### src/rtl/alu_rx_sequencer.sv
// alu_rx_sequencer: loads A, B, opcode from rx bytes into the ALU and forwards the result to tx
module alu_rx_sequencer #(
    parameter int NB_DATA        = 8,
    parameter int TIMEOUT_CYCLES = 50000,
    parameter int NB_TIMEOUT     = 16,
    parameter int NB_DROP        = 8
) (
    input  logic               i_clock,
    input  logic               i_reset,
    input  logic [NB_DATA-1:0] i_rx_data,
    input  logic               i_rx_done,
    input  logic [NB_DATA-1:0] i_alu_result,
    input  logic               i_tx_done,
    output logic [NB_DATA-1:0] o_alu_data,
    output logic [2:0]         o_alu_valid,
    output logic [NB_DATA-1:0] o_tx_data,
    output logic               o_tx_start,
    output logic               o_busy,
    output logic               o_timeout,
    output logic [NB_DROP-1:0] o_drop_count
);
    typedef enum logic [2:0] {WAIT_A, WAIT_B, WAIT_OP, SETTLE, LATCH, WAIT_TX} state_t;
    localparam bit TMO_EN = TIMEOUT_CYCLES > 0;
    localparam logic [NB_TIMEOUT-1:0] TMO_LAST = NB_TIMEOUT'(TIMEOUT_CYCLES - 1);
    state_t               state_q, state_d;
    logic [NB_DATA-1:0]   alu_data_q, alu_data_d, tx_data_q, tx_data_d;
    logic [2:0]           alu_valid_q, alu_valid_d;
    logic                 tx_start_q, tx_start_d, busy_q, busy_d, timeout_q, timeout_d;
    logic [NB_TIMEOUT-1:0] tmo_cnt_q, tmo_cnt_d;
    logic [NB_DROP-1:0]   drop_q, drop_d;
    logic                 is_b, drop;
    always_comb begin
        state_d     = state_q;
        alu_data_d  = alu_data_q;
        alu_valid_d = 3'b000;
        tx_data_d   = tx_data_q;
        tx_start_d  = 1'b0;
        timeout_d   = 1'b0;
        tmo_cnt_d   = '0;
        is_b        = state_q == WAIT_B;
        drop        = i_rx_done && (state_q == SETTLE || state_q == LATCH || state_q == WAIT_TX);
        case (state_q)
            WAIT_A: if (i_rx_done) begin
                alu_data_d  = i_rx_data;
                alu_valid_d = 3'b001;
                state_d     = WAIT_B;
            end
            WAIT_B, WAIT_OP: begin
                if (i_rx_done) begin
                    alu_data_d  = i_rx_data;
                    alu_valid_d = is_b ? 3'b010 : 3'b100;
                    state_d     = is_b ? WAIT_OP : SETTLE;
                end else if (TMO_EN && tmo_cnt_q == TMO_LAST) begin
                    // loaded ALU registers are left as they are; only the frame restarts
                    state_d   = WAIT_A;
                    timeout_d = 1'b1;
                end else begin
                    tmo_cnt_d = TMO_EN ? tmo_cnt_q + 1'b1 : '0;
                end
            end
            SETTLE:  state_d = LATCH;
            LATCH: begin
                tx_data_d  = i_alu_result;
                tx_start_d = 1'b1;
                state_d    = WAIT_TX;
            end
            WAIT_TX: state_d = i_tx_done ? WAIT_A : WAIT_TX;
            default: state_d = WAIT_A;
        endcase
        drop_d = (drop && drop_q != '1) ? drop_q + 1'b1 : drop_q;
        busy_d = state_d != WAIT_A;
    end
    always_ff @(posedge i_clock) begin
        if (i_reset) begin
            state_q     <= WAIT_A;
            alu_data_q  <= '0;
            alu_valid_q <= 3'b000;
            tx_data_q   <= '0;
            tx_start_q  <= 1'b0;
            busy_q      <= 1'b0;
            timeout_q   <= 1'b0;
            tmo_cnt_q   <= '0;
            drop_q      <= '0;
        end else begin
            state_q     <= state_d;
            alu_data_q  <= alu_data_d;
            alu_valid_q <= alu_valid_d;
            tx_data_q   <= tx_data_d;
            tx_start_q  <= tx_start_d;
            busy_q      <= busy_d;
            timeout_q   <= timeout_d;
            tmo_cnt_q   <= tmo_cnt_d;
            drop_q      <= drop_d;
        end
    end
    assign o_alu_data   = alu_data_q;
    assign o_alu_valid  = alu_valid_q;
    assign o_tx_data    = tx_data_q;
    assign o_tx_start   = tx_start_q;
    assign o_busy       = busy_q;
    assign o_timeout    = timeout_q;
    assign o_drop_count = drop_q;
endmodule

### config.mk
export PLATFORM = asap7
export DESIGN_NAME = alu_rx_sequencer
export DESIGN_NICKNAME = d
export VERILOG_FILES = /design/src/rtl/alu_rx_sequencer.sv
export SDC_FILE = /design/constraint.sdc
export NUM_CORES = 1
export LEC_CHECK = 0
export ABC_AREA = 1
export BUFFER_PORTS_ARGS = -buffer_cell BUFx2_ASAP7_75t_R
export CAP_MARGIN = 30
export CELL_PAD_IN_SITES_DETAIL_PLACEMENT = 0
export CELL_PAD_IN_SITES_GLOBAL_PLACEMENT = 1
export CORE_MARGIN = 0.5
export CORE_UTILIZATION = 47
export CORNER = TC
export CTS_CLUSTER_DIAMETER = 50
export DETAILED_ROUTE_END_ITERATION = 10
export PLACE_DENSITY_LB_ADDON = 0.12
export SLEW_MARGIN = 0
export SYNTH_ARGS = -nofsm -noshare
export SYNTH_HDL_FRONTEND = slang
export SYNTH_SLANG_ARGS = --single-unit
### constraint.sdc
# times in ps, capacitances in fF
create_clock -name i_clock -period 480 [get_ports i_clock]
set_clock_uncertainty 5 [all_clocks]
set_input_delay 96 -clock i_clock [delete_from_list [all_inputs] [get_ports i_clock]]
set_output_delay 96 -clock i_clock [all_outputs]
set_load 5 [all_outputs]
# After elaboration in Yosys (flattened, before gate mapping)
# Cells that the tools add are included.
[word_totals] out_inout_bits=30 ff_bits=49
[op_classes] mux=12 reduce_logical=11 addsub=2 bitwise_logic=1 n_eq_ne=7
[op_table] cell="$mux 3" count=6
[op_table] cell="$add 16x1->16 const B" count=1
[op_table] cell="$eq 16x16->1 const B" count=1
[op_table] cell="$pmux 3 s5" count=1
[op_table] cell="$add 8x1->8 const B" count=1
[op_table] cell="$ne 8x8->1 const B" count=1
[op_table] cell="$eq 3x2->1 const B" count=2
[op_table] cell="$eq 3x3->1 const B" count=2
[op_table] cell="$pmux 3 s2" count=1
[op_table] cell="$reduce_or 3->1" count=2
[op_table] cell="$mux 1" count=4
[op_table] cell="$reduce_or 4->1" count=1
[op_table] cell="$eq 3x1->1 const B" count=1
[op_table] cell="$logic_not 3->1" count=1
[op_table] cell="$reduce_bool 3->1" count=1
[op_table] cell="$logic_and 1x1->1" count=2
[op_table] cell="$logic_or 1x1->1" count=2
[op_table] cell="$reduce_and 2->1" count=1
[op_table] cell="$reduce_or 2->1" count=1
[op_table] cell="$not 1->1" count=1

# Longest topological paths before layout
# Gate-level depths: netlist of the first run.
[depth] ltp_word=5 mapped_depth=9 depth_no_buf=8

# Worst setup path after synthesis of the first run
# Ideal clock, no wire load.
[synth_timing] path_kind="input-to-reg" from="input i_rx_done" to="register alu_data_q[2] (netlist: o_alu_data[2])" stages=7 t_arrival_ps=251.1 setup_slack_ps=203.7 path_cell_list="BUFx3 -> NAND2x1 -> AO21x1 -> BUFx2 -> BUFx3 -> NAND2x1 -> OA211x2"
[synth_between] elab_chain_len=1
[synth_rtl] element="start, declared" line_no="11" text="input logic i_rx_done,"
[synth_rtl] element="$reduce_and 2->1 (no source line)"
[synth_rtl] element="end signal, assigned" line_no="86" text="alu_data_q <= alu_data_d;"
[synth_rtl] element="end, declared" line_no="26" text="logic [NB_DATA-1:0] alu_data_q, alu_data_d, tx_data_q, tx_data_d;"
# Every way passes these cells.
# A chain may end at the register's enable or synchronous reset.

# Worst setup path in the final report of the first run
[layout_timing] from="register state_q[2]" to="register tmo_cnt_q[13]"
[layout_between] elab_chain_len=4
[layout_rtl] element="start, declared" line_no="25" text="state_t state_q, state_d;"
[layout_rtl] element="start signal, assigned" line_no="85" text="state_q <= state_d;"
[layout_rtl] element="$eq 3x1->1 or $eq 3x2->1 (tied branches)" line_no="42" text="case (state_q)"
[layout_rtl] element="$reduce_or 2->1 (*)" line_no="42"
[layout_rtl] element="$not 1->1 (no source line) (*)"
[layout_rtl] element="$reduce_or 4->1 (no source line) (*)"
[layout_rtl] element="end signal, assigned" line_no="92" text="tmo_cnt_q <= tmo_cnt_d;"
[layout_rtl] element="end, declared" line_no="29" text="logic [NB_TIMEOUT-1:0] tmo_cnt_q, tmo_cnt_d;"
# Mark *: on every way between the ends. The rest lies on a longest branch, timed or not.

==> summary.txt, run 1 <==
Clocking
  • CTS H-Tree Depth: 2
  • Clock Sinks: between 40 and 50
  • CTS Hold Bufs: 0
  • CTS buffer count: 5
  • Clock transition at path regs: ~45 ps
  • Post-CTS sizing: 0
  • Clock Tree Buf Depth: 2
  • Worst-Skew Late Latency: 57 ps
  • CTS root buffer: BUFx2
  • Setup bufs post-CTS: 0
  • CTS tree: done

Die
  • Core Area: 70.51 um^2
  • Starting Density: 0.4789
  • Num rows: 31
  • Ports: 50
  • Die footprint: 89.79 um^2
  • Die width: 9.476 um
  • Die Span Y: approximately 9.5 um

Drt
  • Drt total wl: approximately 490 um
  • Iter 0 DRT Violations: 31
  • Via count: 2154
  • M4 WL: roughly 32 um
  • Antenna-violating nets left: 0
  • Routed M3 length: roughly 220 um
  • Detailed-router iteration count before antenna repair: 2
  • Wire per inst: roughly 1.3 um
  • WL M2: 227 um
  • Vias per Instance: 5.714
  • DR DRC count: 0

Synthesis
  • Yosys warns: 1
  • FF+latch count, synth: between 40 and 50
  • Xor and xnor area share after synthesis: 0.009499
  • Adder-cell share of the synthesized area: 0
  • Avg Cell Area, Syn: 0.1260 um^2
  • Area contributors post-synth: DFFHQNx1 42%, NAND2x1 8.5%, INVx1 6.5%, AOI21x1 5.5%, OA211x2 5.5%
  • Post-synthesis instance area: between 30 and 40 um^2
  • Simple-Gate Fraction of Synth Area: 0.2871
  • Seq/Total Area, Yosys: 0.4231
  • Compound-gate portion of the synthesized area: 0.1796
  • Synth cell types: 28
  • Syn nets: 288
  • Combinational family with the most area after synthesis: simple AND/OR/NAND/NOR gates
  • Yosys top cell area share: 0.4231
  • Mapped Cells: ~270
  • Synth area leader: DFFHQNx1

Layout
  • Fraction of layout cells with a size suffix above 1: 0.3048
  • Final Instance Area: 39.19 um^2
  • Most frequent cells in the layout: 54 x BUFx2, 50 x INVx1, 49 x DFFHQNx1
  • # fillers: 421
  • Post-layout nets: 334
  • Inserted Diodes: 0
  • Area grow syn2layout: 16.06%
  • Non-filler cells in the finished layout: ~380
  • Leading cell type in the layout, fill and taps excluded: BUFx2
  • Final core occ: 0.5558

Timing
  • Min Clock Period, post-route: 313.3 ps
  • Tightest hold margin: 50.09 ps
  • Final WS setup: 166.7 ps
  • Slew @ Worst Pin: 166.2 ps
  • Final Max Slew Viols: 0
  • F_max: 3.192 GHz
  • Slew headroom: 0.4807
  • Setup-failing EPs final: 0
  • Final hold vios: 0
  • Setup TNS: 0 ps
  • RSZ-0062 raised after global routing: false
  • Tcrit/Tclk final: 0.6527

Flow run
  • Max Cap Viol: 0

Worst setup path
  • Crit Path Category: flip-flop to flip-flop
  • Startpoint Class: flip-flop
  • Reg-to-reg startpoint: state_q[2]
  • Worst R2R End: tmo_cnt_q[13]
  • WP data required: 518 ps
  • Critical path capture point type: flip-flop
  • CP Max Fanout: 15
  • CP arrival: around 350 ps
  • FF-to-FF path depth: 6
  • Reg2reg setup slack: 167 ps

Global routing
  • Vias in the first global route: 2012
  • First-pass GRT wire length: approximately 800 um
  • GRT Overall Usage: 0.07000
  • Pin count of the biggest net entering global routing: 27
  • GRT overflow: 0

Min path
  • Min-Delay Path Class: input port to flip-flop
  • WHS Endpoint: o_drop_count[3]
  • Worst Hold Depth: 2
  • HP Start: i_reset

Pwr
  • Max VDD drop: 0.002625 V
  • Power, Total: around 0.23 mW
  • PD cells: between 5000 and 6000 mW/mm^2
  • Leakage: 33.64 nW

Place
  • Detail Placement HPWL: 370.9 um
  • # port buffers: 49
  • Cell total after placement: 369
  • Placed cell areas: 38.20 um^2
  • Routability congestion estimate: ~0.50
  • Worst Setup Slack post-DPL: 168.8 ps

Status
  • Outcome: completed
-- cells in the mapped netlist, drive strengths merged --
master,instances
OAI21,12
NAND2,35
AOI21,16
OA21,4
AND3,12
NOR3,3
DFFHQN,49
OA211,16
AND2,7
NOR2,22
INV,54
AND5,4
AO21,6
BUF,10
XOR2,2
AND4,3
OR3,10
NAND3,3
-- logic make-up after synthesis --
kind of cell    after synthesis
flops                        49
buf+inv                      64
simple gates                 99
compound gates               54
xor+xnor                      2
-- power breakdown --
group	switching, mW	total [mW]	internal [mW]
registers	0.00266	0.126	0.124
logic	0.0150	0.0251	0.0101
clock network	0.0396	0.0756	0.0359
total	0.0573	0.227	0.170
-- cell type report --
cell class              count  area (um^2)  share of cell area
multi-input cells         155        16.08              0.4103
flip-flops and latches     49        14.29              0.3646
repair buffers             49        3.572             0.09115
inverters                  54        2.449             0.06250
well taps                  62        1.808             0.04613
clock buffers               7       0.9185             0.02344
clock inverters             1      0.07290            0.001860
-- per-layer routing --
layer | track usage | share of wire | up-vias
M7 | 0 | 0 | -
M6 | 0 | 0 | 0
M5 | 0.02123 | 0.032 | 0
M4 | 0.02041 | 0.065 | 24
M3 | 0.1311 | 0.44 | 77
M2 | 0.1701 | 0.46 | 1107
M1 | - | - | 946
-- how the worst max path moves through the flow --
| stage | from | endpoint | slack (ps) | cells past startpoint |
|---|---|---|---|---|
| 5_1_grt | state_q[2] | tmo_cnt_q[10] | 145 | 6 |
| 6_report | state_q[2] | tmo_cnt_q[13] | 167 | 6 |
| 3_3_place_gp | state_q[2] | tmo_cnt_q[8] | 173 | 6 |
| 4_1_cts | state_q[2] | tmo_cnt_q[10] | 163 | 6 |
| 2_1_floorplan | i_rx_done | o_alu_data[2] | 204 | 7 |
| 3_5_place_dp | state_q[2] | tmo_cnt_q[13] | 169 | 6 |
-- flip-flops by register name, indices dropped and copies added (netlist names) --
signal and cells:
state_q 3, o_drop_count 8, o_busy 1, tmo_cnt_q 16, o_alu_data 8, o_tx_start 1
o_tx_data 8, o_alu_valid 3, o_timeout 1
-- worst max-delay path: stages (launching register included) --
cell	delay (ps)
DFFHQNx1	101
INVx1	36
AOI21x1	28
NAND2x1	17
AOI21x1	62
OAI21x1	28
AOI21x1	17
Note: power is estimated with default switching activity, not from simulation.
==> run 2, diff against run 1 <==
--- a/config.mk
+++ b/config.mk
@@ -11,7 +11,7 @@
 export CELL_PAD_IN_SITES_DETAIL_PLACEMENT = 0
 export CELL_PAD_IN_SITES_GLOBAL_PLACEMENT = 1
 export CORE_MARGIN = 0.5
-export CORE_UTILIZATION = 47
+export CORE_UTILIZATION = 43
 export CORNER = TC
 export CTS_CLUSTER_DIAMETER = 50
 export DETAILED_ROUTE_END_ITERATION = 10
==> constraint.sdc (replaced) <==
# times in ps, capacitances in fF
create_clock -name i_clock -period 320 [get_ports i_clock]
set_clock_uncertainty 5 [all_clocks]
set_input_delay 64 -clock i_clock [delete_from_list [all_inputs] [get_ports i_clock]]
set_output_delay 64 -clock i_clock [all_outputs]
set_load 5 [all_outputs]
==> run 2 against run 1 <==
  * Total power up 37%
  * Flip-flop and latch count did not move
  * Worst setup slack worse by 110 ps
  * First-iteration DRC count up 42%
  * Core utilization down 3.9 points
  * Critical path type unchanged
  * Largest cell class unchanged
  * Highest routed layer unchanged
==> summary.txt, run 2 (synthesis results as in run 1) <==
Clocking
  • Clock transition at path regs: 42 ps (was 45 ps)
  • CTS Hold Bufs: 0 (unchanged)
  • Setup bufs post-CTS: 0 (unchanged)
  • CTS H-Tree Depth: 2 (unchanged)
  • Clock Tree Buf Depth: 2 (unchanged)
  • Post-CTS sizing: 0 (unchanged)
  • CTS root buffer: BUFx2 (unchanged)
  • Worst-Skew Late Latency: 55 ps (was 57 ps)
  • CTS buffer count: 5 (unchanged)
  • Clock Sinks: 49 (unchanged)
  • CTS tree: done (unchanged)

Layout
  • Largest register by flop count: tmo_cnt_q (unchanged)
  • Most frequent cells in the layout: 54 x BUFx2, 50 x INVx1, 49 x DFFHQNx1 (unchanged)
  • # fillers: 444 (was 421)
  • Leading cell type in the layout, fill and taps excluded: BUFx2 (unchanged)
  • Area grow syn2layout: 16.45% (was 16.06%)
  • Max reg flops: 16 (unchanged)
  • Inserted Diodes: 0 (unchanged)
  • Final core occ: 0.5171 (was 0.5558)
  • Fraction of layout cells with a size suffix above 1: 0.3113 (was 0.3048)
  • Post-layout nets: 339 (was 334)
  • Final Instance Area: 39.32 um^2 (was 39.19 um^2)

Timing
  • Slew headroom: 0.5964 (was 0.4807)
  • F_max: 3.732 GHz (was 3.192 GHz)
  • Slew @ Worst Pin: 129.2 ps (was 166.2 ps)
  • RSZ-0062 raised after global routing: false (unchanged)
  • Final hold vios: 0 (unchanged)
  • Setup TNS: 0 ps (unchanged)
  • Setup-failing EPs final: 0 (unchanged)
  • Min Clock Period, post-route: 267.9 ps (was 313.3 ps)
  • Final Max Slew Viols: 0 (unchanged)
  • Tcrit/Tclk final: 0.8373 (was 0.6527)
  • Final WS setup: 52.06 ps (was 166.7 ps)

Worst setup path
  • Crit Path Category: flip-flop to flip-flop (unchanged)
  • WP data required: 357 ps (was 518 ps)
  • Worst-path cell chain: INVx2 > AND3x1 > INVx2 > AOI21x1 > NAND2x2 > INVx3 > NAND2x1 > AOI21x1 (was INVx1 > AOI21x1 > NAND2x1 > AOI21x1 > OAI21x1 > AOI21x1)
  • CP arrival: 304 ps (was 351 ps)
  • Worst R2R End: o_drop_count[3] (was tmo_cnt_q[13])
  • Slowest-stage cell, CP: DFFHQNx1 (unchanged)
  • CP Max Fanout: 8 (was 15)
  • Critical path capture point type: flip-flop (unchanged)
  • CP peak stage delay: 77 ps (was 101 ps)
  • Reg2reg setup slack: 52 ps (was 167 ps)
  • Buffers and inverters on the worst path: 3 (was 1)
  • Reg-to-reg startpoint: state_q[0] (was state_q[2])
  • CP delay by family, top: flip-flops (was compound AO/OA/AOI/OAI gates)
  • Startpoint Class: flip-flop (unchanged)
  • Logic depth of the worst setup path including buffers: 8 (was 6)
  • FF-to-FF path depth: 8 (was 6)
  • Crit. Startpoint: state_q[0] (was state_q[2])
  • Capture point of the critical path: o_drop_count[3] (was tmo_cnt_q[13])

Place
  • Routability congestion estimate: 0.5133 (was 0.5035)
  • Placed cell areas: 38.75 um^2 (was 38.20 um^2)
  • # port buffers: 49 (unchanged)
  • Worst Setup Slack post-DPL: 55.97 ps (was 168.8 ps)
  • Detail Placement HPWL: 390 um (was 370.9 um)

Pwr
  • Leakage: 33.90 nW (was 33.64 nW)
  • Max VDD drop: 0.001993 V (was 0.002625 V)
  • PD cells: 7922 mW/mm^2 (was 5791 mW/mm^2)
  • Power, Total: 0.3115 mW (was 0.2270 mW)

Drt
  • Detailed-router iteration count before antenna repair: 2 (unchanged)
  • Iter 0 DRT Violations: 44 (was 31)
  • Antenna-violating nets left: 0 (unchanged)
  • Vias per Instance: 5.707 (was 5.714)
  • Via count: 2180 (was 2154)
  • DR DRC count: 0 (unchanged)
  • Wire per inst: 1.312 um (was 1.308 um)
  • Drt total wl: 501 um (was 493 um)

Die
  • Ports: 50 (unchanged)
  • Starting Density: 0.4440 (was 0.4789)
  • Core Area: 76.05 um^2 (was 70.51 um^2)
  • Die footprint: 97.24 um^2 (was 89.79 um^2)
  • Num rows: 32 (was 31)
  • Die Span Y: 9.861 um (was 9.476 um)
  • Die width: 9.861 um (was 9.476 um)

Global routing
  • GRT overflow: 0 (unchanged)
  • GRT Overall Usage: 0.06671 (was 0.07000)
  • First-pass GRT wire length: 862 um (was 821 um)
  • Vias in the first global route: 2072 (was 2012)
  • Pin count of the biggest net entering global routing: 17 (was 27)

Min path
  • Min-Delay Path Class: input port to flip-flop (unchanged)

Status
  • Outcome: completed (unchanged)

Flow run
  • Max Cap Viol: 0 (unchanged)
==> run 2: cell count changes in the layout (fill, tap and decap cells not counted) <==
cell and delta:
BUFx10 +1, BUFx24 -1, BUFx3 +4, BUFx4f -1, BUFx6f +1, INVx3 -1
==> run 2: per-layer routing <==
layer,track usage,vias to the layer above,wire [um],share of wire
M1,-,954,-,-
M2,0.1558,1127,223,0.45
M3,0.1246,74,226,0.45
M4,0.02461,25,32,0.064
M5,0.02211,0,19,0.038
M6,0,0,0,0
M7,0,-,0,0
==> run 2: worst min-delay path by stage <==
| stage | from | endpoint | slack (ps) | cells past startpoint |
|---|---|---|---|---|
| after floorplan | tmo_cnt_q[13] | tmo_cnt_q[13] | 49 | 1 |
| after global placement | tmo_cnt_q[13] | tmo_cnt_q[13] | 52 | 1 |
| after detailed placement | tmo_cnt_q[13] | tmo_cnt_q[13] | 52 | 1 |
| after CTS | i_reset | o_drop_count[3] | 21 | 2 |
| after global routing | i_reset | o_drop_count[3] | 17 | 2 |
| final | i_reset | o_drop_count[3] | 20 | 2 |
==> run 2: area by class of cell <==
| cell class | instances | area (um^2) | area share |
|---|---|---|---|
| timing repair buffer | 54 | 4.068 | 0.1034 |
| tap | 64 | 1.866 | 0.04746 |
| sequential | 49 | 14.29 | 0.3634 |
| multi-input combinational | 155 | 16.08 | 0.4090 |
| clock buffer | 6 | 0.5686 | 0.01446 |
| inverter | 54 | 2.449 | 0.06229 |
==> run 2: where the power goes <==
group | leakage [nW] | switching (mW) | internal [mW]
Combinational | 22.4 | 0.0232 | 0.0163
Sequential | 10.8 | 0.00379 | 0.186
Clock | 0.648 | 0.0535 | 0.0292
==> run 2: per-stage QoR <==
step | cells | hold WS, ps
final | 382 | 20.45
after global routing | 382 | 16.76
after global placement | 376 | 51.72
after detailed placement | 376 | 52.21
after floorplan | 268 | 49.36
after CTS | 382 | 20.88
